`src/rtl/serial_add_ctrl.sv`:
```
// Bit-serial adder sequencer: loads two WIDTH-bit operands and a carry-in,
// then drives a single generate/propagate full-adder cell one bit pair per
// clock, LSB first. The cell's carry is registered back as the next carry-in
// and the sum bits are collected MSB-first into an accumulator, so the result
// lines up once WIDTH bits have passed. sum/cout only change on completion.
module serial_add_ctrl #(
    parameter int WIDTH = 8
) (
    input  logic             clk,
    input  logic             rst,
    input  logic             start,
    input  logic [WIDTH-1:0] a,
    input  logic [WIDTH-1:0] b,
    input  logic             cin,
    output logic             busy,
    output logic             done,
    output logic [WIDTH-1:0] sum,
    output logic             cout
);

    // One extra bit keeps the counter legal when WIDTH = 1.
    localparam int CW = $clog2(WIDTH) + 1;

    typedef enum logic [1:0] {
        IDLE = 2'd0,
        RUN  = 2'd1,
        DONE = 2'd2
    } state_t;

    state_t           state_q;
    state_t           state_d;
    logic [WIDTH-1:0] opa_q;
    logic [WIDTH-1:0] opb_q;
    logic [WIDTH-1:0] acc_q;
    logic [WIDTH-1:0] acc_d;
    logic             carry_q;
    logic [CW-1:0]    cnt_q;
    logic             accept;
    logic             last_bit;
    logic             fa_s;
    logic             fa_c;

    // Full-adder cell, generate/propagate form.
    function automatic logic fa_sum(input logic x, input logic y, input logic ci);
        return x ^ y ^ ci;
    endfunction

    function automatic logic fa_carry(input logic x, input logic y, input logic ci);
        return (x & y) | ((x ^ y) & ci);
    endfunction

    assign fa_s     = fa_sum(opa_q[0], opb_q[0], carry_q);
    assign fa_c     = fa_carry(opa_q[0], opb_q[0], carry_q);
    assign accept   = start && ((state_q == IDLE) || (state_q == DONE));
    assign last_bit = (cnt_q == CW'(WIDTH - 1));

    // Accumulator shifts right with this edge's sum bit entering at the MSB.
    always_comb begin
        acc_d            = acc_q >> 1;
        acc_d[WIDTH-1]   = fa_s;
    end

    // Next-state logic: start is honoured in IDLE and in the single DONE cycle.
    always_comb begin
        state_d = state_q;
        case (state_q)
            IDLE:    if (start) state_d = RUN;
            RUN:     if (last_bit) state_d = DONE;
            DONE:    state_d = start ? RUN : IDLE;
            default: state_d = IDLE;
        endcase
    end

    // State register.
    always_ff @(posedge clk or posedge rst) begin
        if (rst) begin
            state_q <= IDLE;
        end else begin
            state_q <= state_d;
        end
    end

    // Operand/carry/accumulator datapath and registered result outputs.
    always_ff @(posedge clk or posedge rst) begin
        if (rst) begin
            opa_q   <= '0;
            opb_q   <= '0;
            acc_q   <= '0;
            carry_q <= 1'b0;
            cnt_q   <= '0;
            sum     <= '0;
            cout    <= 1'b0;
            busy    <= 1'b0;
            done    <= 1'b0;
        end else begin
            busy <= (state_d == RUN);
            done <= (state_d == DONE);
            if (accept) begin
                opa_q   <= a;
                opb_q   <= b;
                carry_q <= cin;
                acc_q   <= '0;
                cnt_q   <= '0;
            end else if (state_q == RUN) begin
                opa_q   <= opa_q >> 1;
                opb_q   <= opb_q >> 1;
                acc_q   <= acc_d;
                carry_q <= fa_c;
                cnt_q   <= cnt_q + CW'(1);
                if (last_bit) begin
                    sum  <= acc_d;
                    cout <= fa_c;
                end
            end
        end
    end

endmodule

```
`config.mk`:
```
export PLATFORM = asap7
export DESIGN_NAME = serial_add_ctrl
export DESIGN_NICKNAME = d
export VERILOG_FILES = /design/src/rtl/serial_add_ctrl.sv
export SDC_FILE = /design/constraint.sdc
export NUM_CORES = 1
export LEC_CHECK = 0
export ABC_AREA = 1
export CAP_MARGIN = 10
export CORE_ASPECT_RATIO = 0.8
export CORE_MARGIN = 2.5
export CORE_UTILIZATION = 56
export CORNER = TC
export CTS_CLUSTER_SIZE = 40
export DETAILED_ROUTE_END_ITERATION = 16
export DONT_BUFFER_PORTS = 1
export PLACE_DENSITY = 0.75
export SETUP_SLACK_MARGIN = 15.0
export SYNTH_ARGS = -nofsm -noshare
export SYNTH_HDL_FRONTEND = slang
export SYNTH_SLANG_ARGS = --single-unit
```
`constraint.sdc`:
```
# times in ps, capacitances in fF
create_clock -name clk -period 210 [get_ports clk]
set_clock_uncertainty 15 [all_clocks]
set_input_delay 31.5 -clock clk [delete_from_list [all_inputs] [get_ports clk]]
set_output_delay 31.5 -clock clk [all_outputs]
set_load 5 [all_outputs]
```
Word level (Yosys, flattened, before mapping). Index checks and enable logic that the tools add are counted.

Bitwise operators: 6. Shifts and indexed selects: 0. Div/mod/pow operators: 0. $mul: 0. $add $sub $neg: 1. Reduce and logical (&&, ||, !) cells: 5. Magnitude comparators: 0. Eq/ne operators: 5. Muxes and demuxes: 14.

Operator list (count): 2-to-1 mux 8 bit (6); 2-to-1 mux 4 bit (2); one-hot mux 2 bit (3 select lines) (1); adder 4 x 1 -> 4 bit, second input constant (1); equality test 2 x 1 -> 1 bit, second input constant (2); equality test 2 bit, second input constant (2); equality test 4 x 3 -> 1 bit, second input constant (1); 2-to-1 mux 2 bit (2); 2-to-1 mux 1 bit (3); AND reduction 3 bit (1); bitwise AND 1 bit (2); logical NOT 2 bit (1); nonzero test 2 bit (1); XOR 1 bit (2); logical AND 1 bit (1); logical OR 1 bit (1); NOT 1 bit (1); OR 1 bit (1).

Bits in read-only memories: 0. Register bits: 42. Word-level logic and storage cells: 41. Bits in latches: 0. Memories kept: 0. Bits in writable memories: 0.

Longest topological paths before layout.
Word-level depth: 5. Gate-level depth with buffers: 7.

Least setup slack after synthesis. OpenSTA, ideal clock, no wires.

Kind: register to register. Start point: register, netlist name done. End point: register opa_q[2]. Setup slack: -40.2 ps. Data arrival time: 208.3 ps. Data required time: 168.1 ps. Cell stages (with the launch flop): 8. Period minus slack after synthesis: 250.2 ps. Cell sequence: DFFASRHQNx1 INVx4 NOR2x2 BUFx6f NOR2x2 INVx4 BUFx12f OAI21x1.

RTL lines: end signal: assignment (RTL line 105) `opa_q <= opa_q >> 1;`; end: declaration (RTL line 32) `logic [WIDTH-1:0] opa_q;`.

==> impl_metrics.csv <==
group,metric,value,unit
critical_path,startpoint,"done",
clocking,path_clk_slew,34,ps
grt,grt_start_max_net_pins,40,
cells_and_area,regArea,14.78,µm²
status,status,"complete, but fails checks",
sta,drv_slew,0,
sta,final.min_clock_period,225.8,ps
floorplan,chipHeight,11.24,µm
sta,rsz0062_at_grt,"yes",
place,gp_congestion,0.4971,
power_and_ir_drop,peakVddDrop,12.15,mV
routing,ant_nets,0,
floorplan,pin_count,31,
critical_path,crit_path_end_kind,"flip-flop",
clocking,clock_path_buffers,2,
yosys,synth_area_per_cell,0.1693,µm²
routing,num_vias,2122,
critical_path,critPathMaxFanout,6,
sta,worstMarginPinSlew,120.2,ps
floorplan,die_area,143.8,µm²
cells_and_area,drive_gt1_share,43.00,%
routing,wl_m2,191,µm
cells_and_area,diodes,0,
sta,period_share,107.5,%
critical_path,reg2regPathDepth,7,
yosys,ys_warn_count,1,
grt,gr-total-overflow,0,
sta,slew-limit-headroom,62.44,%
critical_path,worstReg2RegEnd,"sum[5]",
status,violations,"setup timing",
floorplan,core-area,45.87,µm²
routing,drt_iter0_markers,60,
critical_path,critPathLaunchType,"flip-flop",
clocking,cts_root_buf,"BUFx2",
grt,grt_pass1_vias,2014,
place,post-dp-hpwl,386.1,µm
critical_path,critPathKind,"reg2reg",
hold_path,min-delay-path-class,"in2reg",
routing,route.m3.wl,344,µm
cells_and_area,design_area,38.77,µm²
routing,drt_wl_total,648,µm
place,numPortBuffers,0,
critical_path,cp.required,228,ps
grt,grtUsageTotal,5.534,%
cells_and_area,final_common_cell,"BUFx2",
floorplan,initial_utilization,59.41,%
routing,route.m4.wl,88,µm
place,place_area,31.78,µm²
yosys,synth-main-ff-cell,"DFFASRHQNx1",
cells_and_area,multi_input_area,9.696,µm²
sta,hold_viol,0,
critical_path,regToRegStartpoint,"done",
routing,routed_wire_length_per_instance,1.884,µm
clocking,h-tree-depth,2,
sta,fin_ws,-15.76,ps
clocking,clk_latency,53,ps
cells_and_area,final_cell_mix,"59 x BUFx2, 39 x DFFASRHQNx1, 39 x TIEHIx1, 34 x OAI21x1, 34 x BUFx3",
sta,finalSetupViolations,39,
cells_and_area,fillers,162,
cells_and_area,nets,322,
cells_and_area,postLayoutCoreUtil,84.52,%
power_and_ir_drop,p_per_area,31950,nW/µm²
yosys,yosysSeqAreaShare,54.25,%
yosys,synthesis.area,27.25,µm²
routing,dr.pass1.iters,3,
sta,setup_tns,-435.7,ps
floorplan,die_x,12.80,µm
flow_run,drv_cap,0,
routing,drc_errors,0,
yosys,ys_ff_latch,39,
critical_path,arrival,244,ps
clocking,cts_tree,"done",
floorplan,rows,22,
yosys,netlist_instances,161,
yosys,synth.distinct_cells,23,
cells_and_area,area_growth,42.27,%
clocking,numCtsBuffers,5,
sta,fmax,4430,MHz
critical_path,reg2reg_slack,-16,ps
routing,viasPerCell,6.169,
sta,hold_slack,7.855,ps
yosys,async_reset_ff_share,100.0,%
critical_path,endpoint,"sum[5]",
power_and_ir_drop,leakage,28.13,nW
grt,grt_pass1_wl,1014,µm
clocking,cts_sinks,39,
[area by class of cell]
type	instances	area share, %
Timing Repair inverter	1	0.3761
Tap cell	44	3.310
Tie cell	39	4.400
Inverter	37	4.889
Timing Repair Buffer	101	22.75
Clock buffer	6	1.128
Sequential cell	39	38.13
Multi-Input combinational cell	77	25.01
[layer usage]
metal | global-route usage, % | part of all wire (%)
M2 | 10.93 | 29
M3 | 11.59 | 53
M4 | 2.775 | 14
M5 | 1.523 | 3.7
M6 | 0 | 0
M7 | 0 | 0
[logic make-up after synthesis]
kind of cell / after synthesis / share of synthesized area, %
flip-flops: 39 / 54.25
adder cells (fa/ha/maj): 1 / 0.7491
buffers and inverters: 44 / 10.43
AND/OR/NAND/NOR: 12 / 4.922
other: 1 / 0.1605
AO/OA/AOI/OAI: 64 / 29.48
[registers in the layout, indices dropped and copies added, names as in the netlist]
register,flops
opb_q,8
sum,8
state_q,1
acc_q,7
carry_q,1
cout,1
done,1
opa_q,8
cnt_q,4
[through the flow]
step	power, mW	cells	setup WS (ps)
6_report	1.239	344	-15.76
5_1_grt	1.278	344	-18.79
4_1_cts	1.210	338	-10.35
3_5_place_dp	1.001	264	-15.19
3_3_place_gp	0.9859	264	-10.34
2_1_floorplan	0.8944	199	-38.51
[timing repair]
action,4_1_cts,5_1_grt
pin swaps,7,0
setup buffers,14,5
resized for setup,31,2
hold buffers,52,1
setup endpoints to repair,50,50
endpoints found under the hold margin,56,7
cloned,2,0
[worst min path at each step]
stage                     start       end  slack (ps)  depth (start not counted)
after floorplan            a[6]  opa_q[6]          22                          2
after global placement     b[1]  opb_q[1]          23                          2
after detailed placement   a[4]  opa_q[4]          23                          2
after CTS                   rst      done         0.6                          3
after global routing      start  opa_q[2]           7                          4
final                     start  opa_q[2]           8                          4
[synth_stat cells (2+ instances only)]
cell          n  area [µm²]
OAI22x1       7       1.021
INVx2         3      0.1750
OAI21x1      34       3.966
AND2x2        2      0.1750
DFFASRHQNx1  39       14.78
BUFx12f       2      0.5249
NAND2x2       2      0.2916
BUFx6f        2      0.2916
AOI22x1      15       2.187
NAND2x1       4      0.3499
INVx1        32       1.400
AO21x1        3      0.2624
AO22x1        2      0.2624
INVx4         2      0.1750
AOI21x1       2      0.2333
NOR2x2        3      0.4374
[worst max-delay path, stage by stage, from the launching register on]
cell	delay (ps)
DFFASRHQNx1	76
INVx4	13
NOR2x2	20
NAND2x2	15
INVx2	13
NAND2x2	13
BUFx6f	23
OAI21x1	14
[report_power, final]
group	total (mW)	switching [mW]	internal [mW]
clock	0.0959	0.0668	0.0291
sequential	0.414	0.0778	0.336
combinational	0.728	0.407	0.321
(Power assumes the default switching activity.)
